<file path="src/rtl/cfg_pkg.sv">
// Shared types and sizing helpers for the configuration chain loader.
package cfg_pkg;

   typedef enum logic [1:0] {IDLE, RUN, FIN} state_t;

   localparam int unsigned DEF_CHAIN_LEN = 69;

   function automatic int unsigned num_words(input int unsigned chain_len, input int unsigned word_w);
      return (chain_len + word_w - 1) / word_w;
   endfunction

   function automatic int unsigned cnt_w(input int unsigned max_val);
      return $clog2(max_val + 1);
   endfunction

   localparam int unsigned BIT_CNT_W = cnt_w(DEF_CHAIN_LEN);

endpackage

</file>
<file path="src/rtl/cfg_word_buf.sv">
// Two-deep word buffer (shift register + pending word) serialising words LSB first.
module cfg_word_buf #(
   parameter int unsigned WORD_W = 32,
   parameter int unsigned LEFT_W = 6
) (
   input  logic              clk,
   input  logic              rst_n,
   input  logic              clr,
   input  logic              load,
   input  logic [WORD_W-1:0] data,
   input  logic [LEFT_W-1:0] nbits,
   output logic              prog_in,
   output logic              prog_en,
   output logic              pend_vld
);

   logic [WORD_W-1:0] sr;
   logic [WORD_W-1:0] pend;
   logic [WORD_W-1:0] sr_shift;
   logic [LEFT_W-1:0] sr_left;
   logic [LEFT_W-1:0] pend_left;
   logic              sr_free;

   assign sr_shift = sr >> 1;
   // sr_left==1 always coincides with prog_en=1, so sr can take a new word this edge
   assign sr_free  = (sr_left == '0) || (sr_left == LEFT_W'(1));

   always_ff @(posedge clk or negedge rst_n) begin
      if (!rst_n) begin
         sr        <= '0;
         pend      <= '0;
         sr_left   <= '0;
         pend_left <= '0;
         pend_vld  <= 1'b0;
         prog_in   <= 1'b0;
         prog_en   <= 1'b0;
      end else if (clr) begin
         sr        <= '0;
         pend      <= '0;
         sr_left   <= '0;
         pend_left <= '0;
         pend_vld  <= 1'b0;
         prog_en   <= 1'b0;
      end else if (!sr_free) begin
         sr      <= sr_shift;
         sr_left <= sr_left - LEFT_W'(1);
         prog_in <= sr_shift[0];
         prog_en <= 1'b1;
         if (load) begin
            pend      <= data;
            pend_left <= nbits;
            pend_vld  <= 1'b1;
         end
      end else if (pend_vld) begin
         sr       <= pend;
         sr_left  <= pend_left;
         prog_in  <= pend[0];
         prog_en  <= 1'b1;
         pend_vld <= 1'b0;
      end else if (load) begin
         sr      <= data;
         sr_left <= nbits;
         prog_in <= data[0];
         prog_en <= 1'b1;
      end else begin
         // stall: prog_in keeps the last bit driven
         sr_left <= '0;
         prog_en <= 1'b0;
      end
   end

endmodule

</file>
<file path="src/rtl/cfg_chain_loader.sv">
// Loads a parallel-word bitstream onto the serial configuration chain, LSB of word 0 first.
module cfg_chain_loader #(
   parameter int unsigned CHAIN_LEN = 69,
   parameter int unsigned WORD_W    = 32
) (
   input  logic                           prog_clk,
   input  logic                           prog_rst_n,
   input  logic                           start,
   input  logic                           abort,
   input  logic [WORD_W-1:0]              cfg_data,
   input  logic                           cfg_valid,
   output logic                           cfg_ready,
   output logic                           prog_in,
   output logic                           prog_en,
   output logic                           busy,
   output logic                           done,
   output logic [$clog2(CHAIN_LEN+1)-1:0] bits_sent
);
   import cfg_pkg::*;

   localparam int unsigned NUM_WORDS = num_words(CHAIN_LEN, WORD_W);
   localparam int unsigned WORDS_W   = cnt_w(NUM_WORDS);
   localparam int unsigned LEFT_W    = cnt_w(WORD_W);
   localparam int unsigned BITS_W    = cnt_w(CHAIN_LEN);

   state_t             state;
   state_t             state_n;
   logic [WORDS_W-1:0] words_acc;
   logic [LEFT_W-1:0]  nbits;
   logic               pend_vld;
   logic               xfer;
   logic               clr;
   logic               begin_load;
   logic               shift;
   int unsigned        rem;

   assign cfg_ready  = (state == RUN) && (words_acc < WORDS_W'(NUM_WORDS)) && !pend_vld;
   assign xfer       = cfg_valid && cfg_ready && !abort;
   assign clr        = (state == RUN) && abort;
   assign begin_load = (state == IDLE) && start && !abort;
   assign shift      = prog_en && (state == RUN) && !abort;

   // the final word may be partial; its upper bits never reach prog_in
   always_comb begin
      rem   = CHAIN_LEN - WORD_W * 32'(words_acc);
      nbits = (rem >= WORD_W) ? LEFT_W'(WORD_W) : LEFT_W'(rem);
   end

   always_comb begin
      state_n = state;
      case (state)
         IDLE:    if (begin_load) state_n = RUN;
         RUN:     if (abort) state_n = IDLE;
                  else if (shift && bits_sent == BITS_W'(CHAIN_LEN - 1)) state_n = FIN;
         FIN:     state_n = IDLE;
         default: state_n = IDLE;
      endcase
   end

   always_ff @(posedge prog_clk or negedge prog_rst_n) begin
      if (!prog_rst_n) state <= IDLE;
      else             state <= state_n;
   end

   always_ff @(posedge prog_clk or negedge prog_rst_n) begin
      if (!prog_rst_n) begin
         words_acc <= '0;
         bits_sent <= '0;
         busy      <= 1'b0;
         done      <= 1'b0;
      end else begin
         busy <= (state_n == RUN);
         done <= (state_n == FIN);
         if (begin_load) begin
            words_acc <= '0;
            bits_sent <= '0;
         end else begin
            if (xfer)  words_acc <= words_acc + WORDS_W'(1);
            if (shift) bits_sent <= bits_sent + BITS_W'(1);
         end
      end
   end

   cfg_word_buf #(
      .WORD_W (WORD_W),
      .LEFT_W (LEFT_W)
   ) u_buf (
      .clk      (prog_clk),
      .rst_n    (prog_rst_n),
      .clr      (clr),
      .load     (xfer),
      .data     (cfg_data),
      .nbits    (nbits),
      .prog_in  (prog_in),
      .prog_en  (prog_en),
      .pend_vld (pend_vld)
   );

endmodule

</file>
<file path="config.mk">
export PLATFORM = asap7
export DESIGN_NAME = cfg_chain_loader
export DESIGN_NICKNAME = d
export VERILOG_FILES = /design/src/rtl/cfg_pkg.sv /design/src/rtl/cfg_word_buf.sv /design/src/rtl/cfg_chain_loader.sv
export SDC_FILE = /design/constraint.sdc
export NUM_CORES = 1
export LEC_CHECK = 0
export ABC_AREA = 0
export BUFFER_PORTS_ARGS = -buffer_cell BUFx4_ASAP7_75t_R
export CORE_AREA = 1 1 14.1 11.7
export CORNER = TC
export DETAILED_ROUTE_END_ITERATION = 10
export DIE_AREA = 0 0 15.1 12.7
export PLACE_DENSITY = 0.75
export SLEW_MARGIN = 20
export SYNTH_ARGS = -nofsm -noshare
export SYNTH_HDL_FRONTEND = slang
export SYNTH_SLANG_ARGS = --single-unit
</file>
<file path="constraint.sdc">
# times in ps, capacitances in fF
create_clock -name prog_clk -period 380 [get_ports prog_clk]
set_input_delay 0 -clock prog_clk [delete_from_list [all_inputs] [get_ports prog_clk]]
set_output_delay 0 -clock prog_clk [all_outputs]
set_load 2 [all_outputs]
</file>
==> flow_metrics.env, run 1 <==
export IMPL_drive_gt1_frac=0.3652
export IMPL_dpl_worst_slack_ps=46.34
export IMPL_ys_types=31
export IMPL_dp_cells=623
export IMPL_core_um2=137.6
export IMPL_syn_inst=438
export IMPL_synth_most_common_cell="DFFASRHQNx1"
export IMPL_cp_data_required_time_ps=427
export IMPL_grt_usage=0.08640
export IMPL_cts_sinks=85
export IMPL_reg2reg_setup_slack_ps=45
export IMPL_place_hpwl_um=805.2
export IMPL_die_x_um=15.10
export IMPL_powerDensity_nw_per_um2=14910
export IMPL_maxCapViolations=0
export IMPL_clk_latency_ps=67
export IMPL_slew_violations=0
export IMPL_synth_seq_cells=85
export IMPL_post_synth_cell_area_avg_um2=0.1495
export IMPL_cp_max_fo=30
export IMPL_synth_fa_ha_area_frac=0
export IMPL_instances_no_fill=727
export IMPL_ios=49
export IMPL_drtPass1Iterations=4
export IMPL_irDropWorstVdd_mv=4.650
export IMPL_antenna_cells=0
export IMPL_htreeDepth=3
export IMPL_gp_congestion=0.5261
export IMPL_ys_flop_type="DFFASRHQNx1"
export IMPL_finalCriticalPeriod_ps=335.4
export IMPL_cts_tree="done"
export IMPL_synth_top_cells_by_count="DFFASRHQNx1 (85), NAND2x1 (58), OA211x2 (51)"
export IMPL_drt_iter0_markers=150
export IMPL_hp_class="in -> reg"
export IMPL_synth_comb_area_leader="compound AO/OA/AOI/OAI gates"
export IMPL_period_share=0.8826
export IMPL_multi_input_area_um2=28.65
export IMPL_path_clk_slew_ps=27
export IMPL_grt_max_degree=86
export IMPL_yosysTopAreaCell="DFFASRHQNx1"
export IMPL_worst_setup_path_start_kind="flop"
export IMPL_cts_root_buf="BUFx4"
export IMPL_dieArea_um2=191.8
export IMPL_postCtsSetupRepairBufs=0
export IMPL_skew_ps=4.915
export IMPL_grt_pass1_vias=4824
export IMPL_drc=0
export IMPL_rsz0062_at_grt="no"
export IMPL_mappedNetlistArea_um2=65.49
export IMPL_ant_nets=0
export IMPL_num_rows=39
export IMPL_ys_warn_count=1
export IMPL_nFillCells=707
export IMPL_hold_violations=0
export IMPL_synth_seq_area_share=0.4920
export IMPL_wl_per_cell_um=1.801
export IMPL_vias_per_cell=7.006
export IMPL_synthArstFlopShare=1.000
export IMPL_routed_wl_mm=1.309
export IMPL_crit_type="reg -> reg"
export IMPL_yosys_area_share_simple=0.1797
export IMPL_synth_top_area_share=0.4920
export IMPL_nNetsFinal=681
export IMPL_cts_buffers_inserted=9
export IMPL_register_area_um2=32.22
export IMPL_yosys_top_cells_area="DFFASRHQNx1 (49%), OA211x2 (9.1%), NAND2x1 (7.7%), OAI21x1 (5.9%), OR3x1 (5.2%)"
export IMPL_relSlewSlack=0.4479
export IMPL_die_h_um=12.70
export IMPL_overflow=0
export IMPL_leakagePower_nw=57.01
export IMPL_crit_arrival_ps=382
export IMPL_endpoint_kind="flop"
export IMPL_setup_viol=0
export IMPL_status="finished, final reports clean"
export IMPL_final_setup_tns_ps=0
export IMPL_numPortBuffers=48
export IMPL_vias=5093
export IMPL_power_w=0.001237
export IMPL_grt_pass1_wl_mm=2.230
export IMPL_setup_ws_ps=44.60
export IMPL_fmax_ghz=2.981
export IMPL_synth_xor_area_frac=0.007569
export IMPL_tightest_slew_ps=176.7
export IMPL_cts_buffer_depth=2
export IMPL_syn2layout_area_growth_pct=26.71
export IMPL_start_util=0.4759
export IMPL_synth_compound_area_frac=0.2502
metal layers:
layer	GRT usage	wire length, µm	vias to the layer above	share of wire
M1	-	-	1880	-
M5	0.01907	27	0	0.021
M4	0.02405	134	40	0.10
M7	0	0	-	0
M2	0.2088	500	2841	0.38
M6	0	0	0	0
M3	0.1725	646	332	0.49
path summary, 6_finish.rpt:
check | start | end | depth (start not counted)
max in group asynchronous | prog_rst_n | u_buf.pend[9] | 5
min in group asynchronous | prog_rst_n | u_buf.pend[26] | 5
hold / removal | abort | bits_sent[0] | 5
setup reg to reg | u_buf.sr_left[2] | u_buf.sr[20] | 5
setup / recovery | u_buf.sr_left[2] | u_buf.sr[20] | 5
hold reg to reg | u_buf.sr[26] | u_buf.sr[26] | 1
flip-flops by register name (all words and copies together), names as in the netlist:
register	count
busy	1
u_buf.pend	32
u_buf.pend_left	2
bits_sent	7
done	1
u_buf.sr_left	6
u_buf.prog_en	1
u_buf.pend_vld	1
u_buf.prog_in	1
words_acc	2
u_buf.sr	31
what timing repair did:
| item | 4_1_cts | 5_1_grt |
|---|---|---|
| hold endpoints to repair | 125 | 22 |
| hold buffers | 87 | 1 |
| endpoints found under the setup margin | 0 | 0 |
critical path, cell delays in order, from the launching register on:
cell and delay [ps]:
DFFASRHQNx1 81, AND5x1 56, OA31x2 42, OA211x2 74, OR3x1 47, OAI21x1 9
cell type report:
| cell class | count | share of cell area |
|---|---|---|
| Tie cell | 85 | 0.04480 |
| Inverter | 35 | 0.01915 |
| Sequential cell | 85 | 0.3883 |
| Clock inverter | 5 | 0.008257 |
| Multi-Input combinational cell | 282 | 0.3452 |
| Tap cell | 78 | 0.02741 |
| Timing Repair Buffer | 146 | 0.1509 |
| Clock buffer | 11 | 0.01599 |
cells by family after synthesis:
kind of cell	Yosys count
xor gates and xnor gates	3
AOI/OAI and AO/OA	148
and+or+nand+nor	131
DFF	85
buffers and inverters	70
other	1
layout by cell type, fill, tap and decap left out:
cell / netlist / routed
NAND2x1: 58 / 58
XNOR2x2: 2 / 2
OR3x2: 1 / 1
NOR2x1: 2 / 2
INVx1: 33 / 33
OA211x2: 51 / 51
INVx4: 1 / 3
AND2x2: 5 / 5
INVx2: 1 / 1
CKINVDCx5p33: 0 / 1
AND3x1: 11 / 11
OR4x1: 4 / 4
AND2x4: 2 / 2
BUFx2: 25 / 87
BUFx3: 5 / 6
OA31x2: 1 / 1
BUFx8: 0 / 1
AOI21x1: 4 / 4
BUFx10: 0 / 2
TIEHIx1: 1 / 85
OA21x2: 7 / 7
OR5x1: 1 / 1
DFFASRHQNx1: 85 / 85
INVx6: 0 / 1
AND4x1: 2 / 2
AND5x1: 2 / 2
AOI211x1: 1 / 1
XNOR2x1: 1 / 1
AO221x1: 1 / 1
AO32x1: 17 / 17
OR2x2: 4 / 4
INVx3: 0 / 1
OR3x1: 39 / 39
BUFx4: 0 / 57
AO21x1: 33 / 33
OAI21x1: 33 / 33
BUFx6f: 5 / 4
report_power, final:
group	switching [W]	total (W)	internal, W	leakage (nW)
clock	0.000101	0.000173	0.0000722	2.27
sequential	0.0000778	0.000447	0.000369	13.6
combinational	0.000292	0.000617	0.000325	41.2
total	0.000471	0.00124	0.000766	57.0
metrics by stage:
step                      cell area, µm²  utilization  hold slack, ps
after floorplan                    69.17            -          -21.16
after global placement             74.46       0.5411           35.43
after detailed placement           74.46       0.5411           35.77
after CTS                          82.92       0.6026          0.5218
after global routing               82.99       0.6031           1.264
final                              82.99       0.6031           3.307
Power figures use the tool's default switching activity.
==> run 2, diff against run 1 <==
CTS_BUF_LIST = BUFx16f_ASAP7_75t_R   (was default)
==> flow_metrics.env, run 2 (same netlist as run 1, synthesis figures left out) <==
export IMPL_status="finished with violations"
export IMPL_violations="negative hold slack"
export IMPL_crit_type="reg -> reg"
export IMPL_share_comb_of_total_power=0.447
export IMPL_top_register="u_buf.pend"
export IMPL_largest_registers="u_buf.pend: 32 flops, u_buf.sr: 31 flops, bits_sent: 7 flops"
export IMPL_fmax_ghz=3.026
export IMPL_setup_viol=0
export IMPL_worst_hold_slack_ps=-5.342
export IMPL_numPortBuffers=48
export IMPL_antenna_cells=0
export IMPL_dieArea_um2=191.8
export IMPL_p_int_w=0.0008541
export IMPL_register_area_um2=32.22
export IMPL_tightest_slew_ps=274.9
export IMPL_finalCriticalPeriod_ps=330.4
export IMPL_cts_resized=0
export IMPL_cts_buffers_inserted=9
export IMPL_irDropWorstVdd_mv=5.749
export IMPL_grt_pass1_wl_mm=2.126
export IMPL_ios=49
export IMPL_grt_usage=0.08274
export IMPL_start_util=0.4759
export IMPL_drtPass1Iterations=4
export IMPL_cp_data_required_time_ps=408
export IMPL_postCtsSetupRepairBufs=0
export IMPL_endpoint_kind="flop"
export IMPL_path_clk_slew_ps=12
export IMPL_cts_sinks=85
export IMPL_vias=4876
export IMPL_largest_reg_flops=32
export IMPL_syn2layout_area_growth_pct=24.11
export IMPL_core_um2=137.6
export IMPL_clkPwrFrac=0.217
export IMPL_skew_ps=5.612
export IMPL_drc=0
export IMPL_htreeDepth=3
export IMPL_hold_buffers=36
export IMPL_hp_class="in -> async"
export IMPL_die_h_um=12.70
export IMPL_nNetsFinal=636
export IMPL_period_share=0.8695
export IMPL_num_rows=39
export IMPL_final_setup_tns_ps=0
export IMPL_ant_nets=0
export IMPL_rsz0062_at_grt="no"
export IMPL_leakagePower_nw=56.18
export IMPL_cts_buffer_depth=2
export IMPL_relSlewSlack=0.1411
export IMPL_slew_violations=0
export IMPL_switchingPower_w=0.0004839
export IMPL_routed_wl_mm=1.259
export IMPL_p_sw_frac=0.3616
export IMPL_most_common_layout_cells="DFFASRHQNx1 (85), TIEHIx1 (85), NAND2x1 (58)"
export IMPL_drt_iter0_markers=155
export IMPL_clk_latency_ps=50
export IMPL_maxCapViolations=0
export IMPL_wl_per_cell_um=1.846
export IMPL_cts_root_buf="BUFx16f"
export IMPL_cts_tree="done"
export IMPL_nFillCells=697
export IMPL_cp_max_fo=30
export IMPL_crit_arrival_ps=358
export IMPL_powerDensity_nw_per_um2=16460
export IMPL_vias_per_cell=7.150
export IMPL_multi_input_area_um2=28.65
export IMPL_place_hpwl_um=805.2
export IMPL_die_x_um=15.10
export IMPL_p_seq_frac=0.337
export IMPL_hold_violations=24
export IMPL_drive_gt1_frac=0.3179
export IMPL_overflow=0
export IMPL_worst_setup_path_start_kind="flop"
export IMPL_gp_congestion=0.5261
export IMPL_grt_max_degree=86
export IMPL_grt_pass1_vias=4512
## run 2: critical path: stages (launching register included)
cell	delay (ps)
DFFASRHQNx1	76
AND5x1	56
OA31x2	42
OA211x2	74
OR3x1	47
OAI21x1	9
## run 2: final timing paths
| check | startpoint | endpoint | slack, ps | depth (start not counted) |
|---|---|---|---|---|
| max | u_buf.sr_left[2] | u_buf.sr[22] | 50 | 5 |
| min | prog_rst_n | u_buf.pend[25] | -5 | 2 |
| max reg2reg | u_buf.sr_left[2] | u_buf.sr[22] | 50 | 5 |
| min reg2reg | u_buf.sr[26] | u_buf.sr[26] | 56 | 1 |
| max in group asynchronous | prog_rst_n | u_buf.pend[11] | 296 | 2 |
| min in group prog_clk | cfg_data[14] | u_buf.pend[14] | -0.2 | 3 |
## run 2: stage by stage
stage | total power, W | std cells | utilization | area [µm²] | worst slack, ps
6_report | 0.001338 | 682 | 0.5907 | 81.28 | 49.58
5_1_grt | 0.001386 | 682 | 0.5907 | 81.28 | 34.71
4_1_cts | 0.001340 | 675 | 0.5870 | 80.77 | 50.18
3_5_place_dp | 0.001043 | 623 | 0.5411 | 74.46 | 46.34
3_3_place_gp | 0.001032 | 623 | 0.5411 | 74.46 | 52.12
2_1_floorplan | 0.0009746 | 522 | - | 69.17 | 96.45
## run 2: final cells by class
type	instances	area share
clock buffers	9	0.03552
clock inverters	7	0.009865
inverters	35	0.01955
multi-input cells	282	0.3525
flip-flops and latches	85	0.3964
well taps	78	0.02798
tie cells	85	0.04574
repair buffers	101	0.1125
## run 2: power by group through the flow
stage               Combinational (W)  Sequential, W  Clock, W
floorplan                    0.000532       0.000442         0
global route                 0.000629       0.000457  0.000300
finish                       0.000598       0.000451  0.000290
CTS                          0.000598       0.000450  0.000292
global placement             0.000580       0.000452         0
detailed placement           0.000590       0.000453         0
## run 2: layer usage
| metal | track usage | wire length [µm] | vias to the layer above |
|---|---|---|---|
| M1 | - | - | 1790 |
| M2 | 0.2035 | 485 | 2724 |
| M3 | 0.1607 | 611 | 329 |
| M4 | 0.02549 | 136 | 33 |
| M5 | 0.01778 | 26 | 0 |
| M6 | 0 | 0 | 0 |
| M7 | 0 | 0 | - |
